==> config.mk <==
export PLATFORM = ihp-sg13g2
export DESIGN_NAME = button_debouncer
export DESIGN_NICKNAME = d
export VERILOG_FILES = /design/src/rtl/button_debouncer.sv
export SDC_FILE = /design/constraint.sdc
export NUM_CORES = 1
export LEC_CHECK = 0
export ABC_CLOCK_PERIOD_IN_PS = 1420
export BUFFER_PORTS_ARGS = -buffer_cell sg13g2_buf_2
export CAP_MARGIN = 30
export CELL_PAD_IN_SITES_DETAIL_PLACEMENT = 1
export CELL_PAD_IN_SITES_GLOBAL_PLACEMENT = 1
export CORE_MARGIN = 25
export CORE_UTILIZATION = 49
export DETAILED_ROUTE_END_ITERATION = 6
export GPL_ROUTABILITY_DRIVEN = 0
export PLACE_DENSITY_LB_ADDON = 0.1
export SLEW_MARGIN = 20
export SYNTH_ARGS = -nofsm -noshare
export SYNTH_HDL_FRONTEND = slang
export SYNTH_SLANG_ARGS = --single-unit
==> constraint.sdc <==
create_clock -name clock -period 1.42 [get_ports clock]
set_clock_uncertainty 0.1 [all_clocks]
set_input_delay 0.426 -clock clock [delete_from_list [all_inputs] [get_ports clock]]
set_output_delay 0.426 -clock clock [all_outputs]
set_load 0.05 [all_outputs]
==> src/rtl/button_debouncer.sv <==
`default_nettype none
// ============================================================================
//  Module   : button_debouncer
//  Purpose  : Turns a raw, asynchronous, bouncing push-button level into a
//             clean debounced level plus single-cycle press/release strobes.
//             The raw input is first synchronised, then a four-state FSM
//             requires the new level to persist for a full debounce window
//             before it is accepted.
//  Ports    : clock      in  - system clock, all logic on the rising edge
//             reset      in  - synchronous, active-high reset
//             button_in  in  - raw asynchronous button level (1 = pressed)
//             button_out out - debounced button level (registered)
//             pressed    out - one-cycle pulse on accepted 0->1 (registered)
//             released   out - one-cycle pulse on accepted 1->0 (registered)
//  Config   : BUTTON_DEBOUNCER_RELEASE_PULSE_EN
//             defined   -> released pulse is generated
//             undefined -> released is tied to 0 (port kept)
//  Revision : 1.0 - initial release
// ============================================================================
module button_debouncer #(
    parameter int CLOCK_FREQ_HZ = 50_000_000,
    parameter int DEBOUNCE_MS   = 10,
    parameter int SYNC_STAGES   = 2
) (
    input  logic clock,
    input  logic reset,
    input  logic button_in,
    output logic button_out,
    output logic pressed,
    output logic released
);

    localparam int c_DEBOUNCE_CYCLES = CLOCK_FREQ_HZ / 1000 * DEBOUNCE_MS;
    localparam int c_CNT_W           = $clog2(c_DEBOUNCE_CYCLES + 1);
    localparam logic [c_CNT_W-1:0] c_CNT_LAST = c_CNT_W'(c_DEBOUNCE_CYCLES - 1);
    localparam logic [c_CNT_W-1:0] c_CNT_ONE  = c_CNT_W'(1);

    // Reject configurations the window counter or synchroniser cannot honour.
    if (c_DEBOUNCE_CYCLES < 2) begin : g_bad_debounce
        $error("button_debouncer: DEBOUNCE_CYCLES must be >= 2");
    end
    if ((SYNC_STAGES < 2) || (SYNC_STAGES > 4)) begin : g_bad_sync
        $error("button_debouncer: SYNC_STAGES must be in 2..4");
    end

    typedef enum logic [1:0] {
        STABLE_LOW  = 2'd0,
        WAIT_HIGH   = 2'd1,
        STABLE_HIGH = 2'd2,
        WAIT_LOW    = 2'd3
    } state_t;

    logic [SYNC_STAGES-1:0] sync_q;
    logic                   sync_w;
    state_t                 state_q,   state_d;
    logic [c_CNT_W-1:0]     cnt_q,     cnt_d;
    logic                   out_q,     out_d;
    logic                   pressed_q, pressed_d;
`ifdef BUTTON_DEBOUNCER_RELEASE_PULSE_EN
    logic                   released_q, released_d;
`endif

    // Only the last synchroniser flop is ever looked at by the FSM.
    assign sync_w = sync_q[SYNC_STAGES-1];

    always_comb begin
        state_d   = state_q;
        cnt_d     = cnt_q;
        out_d     = out_q;
        pressed_d = 1'b0;
`ifdef BUTTON_DEBOUNCER_RELEASE_PULSE_EN
        released_d = 1'b0;
`endif
        case (state_q)
            STABLE_LOW: begin
                if (sync_w) begin
                    state_d = WAIT_HIGH;
                    cnt_d   = '0;
                end
            end
            WAIT_HIGH: begin
                // A single opposite sample abandons the window entirely;
                // the counter is re-zeroed on the next entry.
                if (!sync_w) begin
                    state_d = STABLE_LOW;
                end else if (cnt_q == c_CNT_LAST) begin
                    state_d   = STABLE_HIGH;
                    out_d     = 1'b1;
                    pressed_d = 1'b1;
                end else begin
                    cnt_d = cnt_q + c_CNT_ONE;
                end
            end
            STABLE_HIGH: begin
                if (!sync_w) begin
                    state_d = WAIT_LOW;
                    cnt_d   = '0;
                end
            end
            WAIT_LOW: begin
                if (sync_w) begin
                    state_d = STABLE_HIGH;
                end else if (cnt_q == c_CNT_LAST) begin
                    state_d = STABLE_LOW;
                    out_d   = 1'b0;
`ifdef BUTTON_DEBOUNCER_RELEASE_PULSE_EN
                    released_d = 1'b1;
`endif
                end else begin
                    cnt_d = cnt_q + c_CNT_ONE;
                end
            end
            default: begin
                state_d = STABLE_LOW;
                cnt_d   = '0;
                out_d   = 1'b0;
            end
        endcase
    end

    always_ff @(posedge clock) begin
        if (reset) begin
            sync_q    <= '0;
            state_q   <= STABLE_LOW;
            cnt_q     <= '0;
            out_q     <= 1'b0;
            pressed_q <= 1'b0;
`ifdef BUTTON_DEBOUNCER_RELEASE_PULSE_EN
            released_q <= 1'b0;
`endif
        end else begin
            sync_q    <= {sync_q[SYNC_STAGES-2:0], button_in};
            state_q   <= state_d;
            cnt_q     <= cnt_d;
            out_q     <= out_d;
            pressed_q <= pressed_d;
`ifdef BUTTON_DEBOUNCER_RELEASE_PULSE_EN
            released_q <= released_d;
`endif
        end
    end

    assign button_out = out_q;
    assign pressed    = pressed_q;
`ifdef BUTTON_DEBOUNCER_RELEASE_PULSE_EN
    assign released   = released_q;
`else
    assign released   = 1'b0;
`endif

endmodule
`default_nettype wire
==> results of run 1 <==
how the worst max path moves through the flow:
stage | from | end | slack (ps)
after floorplan | cnt_q[1] | cnt_q[2] | 210
after global placement | cnt_q[1] | cnt_q[17] | 60
after detailed placement | cnt_q[1] | cnt_q[18] | 9
after CTS | cnt_q[1] | cnt_q[18] | 9
after global routing | cnt_q[1] | cnt_q[11] | -6
final | cnt_q[1] | cnt_q[17] | 80
worst max-delay path: stages (launching register included):
cell	delay (ps)
dfrbpq_1	250
nand4_1	120
buf_4	110
nor2_2	100
nand3_1	160
nor4_1	170
mux2_1	210
synth_stat cells:
cell type,instances
a21oi_1,5
nand4_1,15
o21ai_1,9
nor3_2,1
xor2_1,5
buf_1,5
xnor2_1,4
nand2_1,6
and4_1,5
tiehi,1
buf_2,1
inv_1,9
or3_1,1
and2_1,8
and3_1,1
nor2_1,21
nor2_2,1
a21o_1,1
nor2b_1,9
tielo,1
nor4_2,1
dfrbpq_1,25
nand3_1,12
mux2_1,6
nor3_1,6
nor4_1,5
or4_1,1
layer usage:
metal,GRT usage [%],wire (um),vias to the layer above
Metal1,-,-,663
Metal2,12.8,2850,591
Metal3,6.45,2010,29
Metal4,0.0597,161,0
Metal5,0,0,-
cell type report:
type                       instances  area share (%)
sequential                        25            40.8
clock inverter                     3           0.543
inverter                           9            1.63
clock buffer                       5            2.42
timing repair buffer              18            5.13
tie                               26            6.28
multi-input combinational        123            43.2
through the flow:
stage	instances	power [mW]	setup TNS [ps]	hold slack (ps)
after floorplan	189	1.00	0	146
after global placement	200	1.01	0	150
after detailed placement	200	1.02	0	157
after CTS	208	1.31	0	171
after global routing	209	1.34	-10.6	182
final	209	1.29	0	166
power by group:
part	total [mW]	internal, mW	switching [mW]
Combinational	0.0461	0.0109	0.0351
Clock	0.289	0.136	0.152
Sequential	0.959	0.956	0.00327
flip-flops by register name (all words and copies together), names as in the netlist:
signal and flops:
button_out 1, cnt_q 19, pressed 1, state_q 2, sync_q 2
cells by family after synthesis:
group,after synthesis,synth area share [%]
flip-flops,25,47.0
multiplexers,6,4.18
AND/OR/NAND/NOR,93,34.3
other,2,0.557
buffers and inverters,15,3.62
XOR/XNOR,9,5.01
AO/OA/AOI/OAI,15,5.36
what timing repair did:
action,in CTS,in global routing
endpoints found under the setup margin,1,17
resized for setup,0,8
setup buffers,0,1
pin swaps,1,2
==> results.json, run 1 <==
{
  "initial_utilization_pct": 52.8,
  "fillers": 345,
  "power.leakage_nw": 106,
  "route.detailed.drc": 0,
  "drt-total-wl_um": 5020,
  "hold_path_depth": 1,
  "synth_area_um2": 2610,
  "grt_overflow": 0,
  "hold_path_end": "sync_q[1]",
  "cp_max_fo": 6,
  "die-area_um2": 15100,
  "drv_fanout": 0,
  "cp.arrival_ps": 1320,
  "grt_usage_pct": 4.64,
  "cts.sink_count": 25,
  "htreeDepth": 2,
  "fin_nets": 211,
  "tightest_slew_ps": 303,
  "postPlaceCellArea_um2": 2870,
  "synthCells": 165,
  "multi_input_area_um2": 1300,
  "hp-class": "register to register",
  "syn_avg_cell_area_um2": 15.8,
  "hold_buffers": 0,
  "period_minus_slack_ps": 1340,
  "die_h_um": 123,
  "crit_path_end_kind": "register",
  "tapCellCount": 0,
  "ys_ff_latch": 25,
  "seqCellArea_um2": 1230,
  "clock.fmax_mhz": 745,
  "hold_violations": 0,
  "ir_worst_vdd_mv": 3.40,
  "firstDrtPassIters": 4,
  "setup_slack_ps": 78.0,
  "first_iter_violations": 113,
  "fin_crit_sh_pct": 94.5,
  "floorplan.rows": 18,
  "grt_pass1_vias": 1318,
  "holdCritStartpoint": "sync_q[0]",
  "rr_endpoint": "cnt_q[17]",
  "vias": 1283,
  "viasPerCell": 6.14,
  "r2r_slack_ps": 80,
  "cts-root-buf": "buf_4",
  "grt_start_max_net_pins": 9,
  "wire_per_inst_um": 24.0,
  "cts_tree": "done",
  "fp.dieW_um": 123,
  "area.growth.synth_to_final_pct": 15.3,
  "final_util_pct": 60.9,
  "ys_types": 27,
  "insertion_delay_ps": 190,
  "post-place-ws_ps": 9.23,
  "io_pins": 6,
  "dp_hpwl_um": 4050,
  "final_cell_area_um2": 3000,
  "antenna_found_initial": 0,
  "drive_above_1_share_pct": 11.0,
  "slew_headroom_pct": 87.9,
  "clk_pin_slew_worst_paths_ps": 50,
  "start_kind": "register",
  "ys_seq_area_share_pct": 47.0,
  "grt_pass1_wl_um": 8180,
  "slew_violations": 0,
  "core_um2": 4930,
  "layout_commonest_cell": "tiehi",
  "worstPathRequired_ps": 1400,
  "io_buffers": 4,
  "ctsLongestPathBuffers": 2,
  "drv_cap": 0,
  "cts_buffers": 5,
  "r2r_cells": 6,
  "final-setup-viol-count": 0,
  "yosys_warnings": 1,
  "layout_common_cells": "tiehi, dfrbpq_1, nor2_1",
  "status": "completed",
  "synth_top_area_share_pct": 47.0,
  "synth_largest_area_cell": "dfrbpq_1",
  "ys_top_cells_by_area": "dfrbpq_1, nand4_1, nor2_1",
  "antenna_cells": 0,
  "drtAntennaViolNets": 0,
  "timing.rr.start": "cnt_q[1]",
  "path_class": "register to register",
  "p_per_area_nw_per_um2": 431
}
(Power assumes the default switching activity.)
==> run 2: changes to the inputs <==
- ABC_AREA: unset -> 1
- CORE_UTILIZATION: 49 -> 47
==> run 2 against run 1 <==
Net effect:
- flip-flop and latch count unchanged
- maximum frequency decreased by 2.8%
- power decreased by 0.51%
- sequential share of layout area increased by 2.8 points
- non-clock buffer count increased by 7
- cell area decreased by 5.3%
- routed wire length decreased by 16%
- sequential power decreased by 0.4%
- largest power group unchanged
- first-iteration DRC count decreased by 50%
- core utilization decreased by 1.6 points
- synthesized area decreased by 9.0%
- setup slack got worse by 39 ps
==> results.json, run 2 <==
{
  "status": "completed",
  "ir_worst_vdd_mv": 3.14,
  "grt_pass1_wl_um": 6750,
  "power.leakage_nw": 108,
  "firstDrtPassIters": 3,
  "regMostFlops": "cnt_q",
  "cts-root-buf": "buf_4",
  "setup_slack_ps": 39.1,
  "ys_top_cells_by_area": "dfrbpq_1, nor2_1, nand2_1",
  "io_pins": 6,
  "io_buffers": 4,
  "grt_start_max_net_pins": 9,
  "viasPerCell": 5.16,
  "drt-total-wl_um": 4220,
  "fin_tns_setup_ps": 0,
  "layout_commonest_cell": "nor2_1",
  "cp_num_buf_inv": 1,
  "core_um2": 4800,
  "slew_headroom_pct": 93.3,
  "crit_family": "simple AND/OR/NAND/NOR gates",
  "path_class": "register to register",
  "synth_largest_area_cell": "dfrbpq_1",
  "dp_hpwl_um": 3120,
  "final_util_pct": 59.3,
  "tapCellCount": 0,
  "antenna_found_initial": 0,
  "metal3_length_um": 1610,
  "rsz0062_at_grt": "yes",
  "synth_area_um2": 2370,
  "largest_register_ffs": 19,
  "layout_common_cells": "nor2_1, tiehi, inv_1, nand2_1, buf_1",
  "ctsLongestPathBuffers": 2,
  "cp.arrival_ps": 1360,
  "fp.dieW_um": 121,
  "drive_above_1_share_pct": 19.5,
  "wl_metal4_um": 94,
  "cp_slowest_cell": "dfrbpq_2",
  "vias": 1109,
  "synthTopCellsByCount": "nor2_1, dfrbpq_1, nand2_1",
  "initial_utilization_pct": 49.4,
  "cts_buffers": 5,
  "hold_violations": 0,
  "period_minus_slack_ps": 1380,
  "grt_overflow": 0,
  "syn_avg_cell_area_um2": 14.6,
  "floorplan.rows": 18,
  "area.growth.synth_to_final_pct": 20.0,
  "cts.sink_count": 25,
  "slew_violations": 0,
  "yosys.cell_count.top_type": "nor2_1",
  "synthCells": 162,
  "worstPathCellList": "nand2_2 -> nor2_2 -> nand3_1 -> nor3_2 -> nand2_2 -> nor2_2 -> buf_1 -> nand2b_2 -> nor2_1 -> nor2_1 -> nor2_1",
  "clk_pin_slew_worst_paths_ps": 50,
  "tightest_slew_ps": 169,
  "worstPathRequired_ps": 1400,
  "fin_crit_sh_pct": 97.2,
  "ys_types": 24,
  "antenna_cells": 0,
  "post-place-ws_ps": -2.29,
  "largestRegisters": "cnt_q: 19 flops, state_q: 2 flops, sync_q: 2 flops",
  "crit_path_end_kind": "register",
  "hp-class": "register to register",
  "drv_cap": 0,
  "grt_pass1_vias": 1147,
  "crit_path_frequent_cell": "nor2_1",
  "ys_seq_area_share_pct": 51.6,
  "fin_nets": 217,
  "htreeDepth": 2,
  "drtAntennaViolNets": 0,
  "route.detailed.drc": 0,
  "drv_fanout": 0,
  "first_iter_violations": 56,
  "die-area_um2": 14600,
  "p_per_area_nw_per_um2": 452,
  "ys_ff_latch": 25,
  "clock.fmax_mhz": 724,
  "yosys_warnings": 1,
  "start_kind": "register",
  "yosys_most_used_dff": "dfrbpq_1",
  "top_layer": "Metal4",
  "final-setup-viol-count": 0,
  "die_h_um": 121,
  "cp_max_fo": 4,
  "wire_per_inst_um": 19.6,
  "insertion_delay_ps": 190,
  "grt_usage_pct": 4.20,
  "cts_tree": "done",
  "synth_top_area_share_pct": 51.6,
  "drt-metal2-wl_um": 2520,
  "max_stage_delay_ps": 200
}
run 2: cell count changes after synthesis, sizes merged, moves of 7 or more:
cell   before  now
and2        8    1
inv         9   17
nand2       6   24
nand4      15    2
nor2       22   37
nor3        7   14
run 2: what timing repair did:
item | 4_1_cts | 5_1_grt
endpoints found under the hold margin | 0 | 0
setup buffers | 4 | 10
pin swaps | 1 | 7
setup endpoints to repair | 3 | 19
gates resized for setup | 0 | 17
hold buffers | 0 | 0
run 2: layout make-up:
type	count	area, um2
Fill cell	352	1950
Sequential cell	25	1240
Multi-Input combinational cell	114	1020
Timing Repair Buffer	25	210
Tie cell	26	189
Inverter	17	94.3
Clock buffer	5	72.6
Clock inverter	3	16.3
run 2: path summary, 6_finish.rpt:
| check | slack (ps) | depth (start not counted) | endpoint | start |
|---|---|---|---|---|
| max | 40 | 11 | cnt_q[17] | cnt_q[3] |
| min | 170 | 1 | sync_q[1] | sync_q[0] |
| max reg2reg | 40 | 11 | cnt_q[17] | cnt_q[3] |
| min reg2reg | 170 | 1 | sync_q[1] | sync_q[0] |
run 2: per-stage QoR:
step	power, mW	instance area (um2)	hold WS, ps	std cells
CTS	1.29	2730	166	206
global route	1.33	2850	170	215
detailed placement	1.00	2610	154	194
global placement	1.00	2610	150	194
finish	1.29	2850	168	215
floorplan	0.996	2550	146	186
run 2: where the power goes:
part,switching (mW),total (mW),internal (mW)
Clock,0.154,0.291,0.137
Sequential,0.00138,0.955,0.954
Combinational,0.0292,0.0419,0.0127
run 2: routing by layer:
metal	GRT usage [%]	up-vias
Metal1	-	613
Metal5	0	-
Metal2	11.2	486
Metal4	0.164	0
Metal3	6.09	10
run 2: logic make-up (layout without fill, tap and decap cells):
logic type             after synthesis  in the layout  synth area share (%)
buffers and inverters               21             50                  5.81
AO/OA/AOI/OAI                       14             14                  5.66
other                                2             26                 0.612
flip-flops                          25             25                  51.6
AND/OR/NAND/NOR                     99             99                  35.7
XOR/XNOR                             1              1                 0.612
run 2: worst reg2reg max path, delay by kind of cell (launching register included):
kind / cells / stage delay, ps
simple gates: 10 / 890
buf+inv: 1 / 100
flops: 1 / 200
==> run 3: changes to the inputs <==
- ABC_CLOCK_PERIOD_IN_PS: 1420 -> 1610
- CORE_UTILIZATION: 47 -> 51
- clock period: 1.42 -> 1.61 ns (I/O delays scaled with it)
==> run 3 against run 2 <==
Net effect:
- clock power shrank 30%
- non-clock buffer count decreased by 12
- setup slack improved by 110 ps
- register-to-register slack gained 110 ps
- critical path depth unchanged
- die area shrank 4.6%
- flip-flop and latch count is the same
- sequential share of layout area up 2.4 points
- first-iteration DRC count is 20% lower
- global-route usage barely moved
- count of clock-buffer cells in the layout stayed put
==> results.json, run 3 (synthesis results as in run 2) <==
{
  "status": "completed",
  "worstPathRequired_ps": 1620,
  "clock.fmax_mhz": 684,
  "wire_per_inst_um": 18.8,
  "cp.arrival_ps": 1470,
  "cp_max_fo": 7,
  "timing.rr.start": "cnt_q[0]",
  "final-setup-viol-count": 0,
  "drtAntennaViolNets": 0,
  "insertion_delay_ps": 210,
  "metal2_usage_pct": 11.1,
  "grt_util_metal3_pct": 6.45,
  "holdCritStartpoint": "sync_q[0]",
  "crit_path_end_kind": "register",
  "setup_slack_ps": 147,
  "post-place-ws_ps": 133,
  "p_per_area_nw_per_um2": 402,
  "grt_start_max_net_pins": 9,
  "floorplan.rows": 17,
  "die_h_um": 118,
  "tightest_slew_ps": 176,
  "hold_violations": 0,
  "fin_nets": 205,
  "antenna_found_initial": 0,
  "fp.dieW_um": 118,
  "hold_buffers": 0,
  "clk_pin_slew_worst_paths_ps": 80,
  "metal3_length_um": 1550,
  "drv_fanout": 0,
  "area.growth.synth_to_final_pct": 12.4,
  "drive_above_1_share_pct": 11.3,
  "rr_endpoint": "cnt_q[10]",
  "first_iter_violations": 45,
  "path_class": "register to register",
  "io_buffers": 4,
  "power.leakage_nw": 88.2,
  "viasPerCell": 5.21,
  "slew_headroom_pct": 93.0,
  "hold_slack_ps": 171,
  "largestRegisters": "cnt_q: 19 flops, state_q: 2 flops, sync_q: 2 flops",
  "io_pins": 6,
  "firstDrtPassIters": 2,
  "grt_usage_pct": 4.24,
  "period_minus_slack_ps": 1460,
  "fillers": 317,
  "grt_overflow": 0,
  "die-area_um2": 14000,
  "r2r_cells": 11,
  "cp-startpoint": "cnt_q[0]",
  "slew_violations": 0,
  "layout_common_cells": "nor2_1, dfrbpq_1, tiehi",
  "cts_setup_buffers": 0,
  "core_um2": 4350,
  "dp_hpwl_um": 3010,
  "drt-metal2-wl_um": 2230,
  "grt_pass1_vias": 1161,
  "start_kind": "register",
  "rsz0062_at_grt": "yes",
  "regMostFlops": "cnt_q",
  "ir_worst_vdd_mv": 2.65,
  "cts.sink_count": 25,
  "cts_buffers": 5,
  "antenna_cells": 0,
  "drt-total-wl_um": 3820,
  "cts_tree": "done",
  "final_cell_area_um2": 2670,
  "cts-root-buf": "buf_2",
  "layout_commonest_cell": "nor2_1",
  "drv_cap": 0,
  "grt_pass1_wl_um": 6820,
  "tapCellCount": 0,
  "largest_register_ffs": 19,
  "initial_utilization_pct": 54.5,
  "endpoint": "cnt_q[10]",
  "ctsLongestPathBuffers": 2,
  "grt.metal4_usage_pct": 0,
  "route.detailed.drc": 0,
  "wl_metal4_um": 40,
  "r2r_slack_ps": 150,
  "fin_crit_sh_pct": 90.8,
  "postPlaceCellArea_um2": 2570,
  "postCtsResizedCells": 0,
  "vias": 1058,
  "busiest_layer": "Metal2",
  "hp-class": "register to register",
  "htreeDepth": 2
}
==> run 3: cell types whose count changed in the layout (fill, tap and decap cells not counted), sizes merged <==
cell  previous run  this run
buf             30        18
==> run 3: worst max-delay path, cell delays in order (launching register included) <==
cell and delay [ps]:
dfrbpq_1 240, nand2_1 80, nor2_2 100, nand3_1 110, nor2_2 120, nor2b_2 110
nor2_2 110, buf_1 100, nor2b_2 50, and2_1 100, nor2_1 90, nor2b_1 50
==> run 3: how the worst min path moves through the flow <==
stage,endpoint,depth (start not counted),slack (ps)
finish,sync_q[1],1,170
detailed placement,sync_q[1],1,150
floorplan,sync_q[1],1,150
global placement,sync_q[1],1,150
global route,sync_q[1],1,190
CTS,sync_q[1],1,170
==> run 3: routing by layer <==
layer / up-vias / share of wire, %
Metal3: 6 / 41
Metal4: 0 / 1.0
Metal2: 468 / 58
Metal5: - / 0
Metal1: 584 / -
==> run 3: final cells by class <==
cell class	instances	area (um2)	area share, %
clock buffer	5	45.4	1.70
clock inverter	3	16.3	0.613
inverter	17	92.5	3.47
multi-input combinational	114	994	37.3
sequential	25	1220	45.9
tie	26	189	7.08
timing repair buffer	13	103	3.88
==> run 3: report_power, final <==
part | switching (mW) | internal, mW | total [mW]
sequential | 0.00112 | 0.833 | 0.834
clock | 0.135 | 0.0682 | 0.204
combinational | 0.0241 | 0.00861 | 0.0328
==> run 3: stage by stage <==
step                      setup TNS [ps]  std cells  util [%]  power (mW)
final                                  0        203      61.3        1.07
after CTS                              0        198      60.5        1.08
after floorplan                        0        186         -       0.878
after detailed placement               0        190      59.0       0.883
after global placement                 0        190      59.0       0.883
after global routing               -44.1        203      61.3        1.11
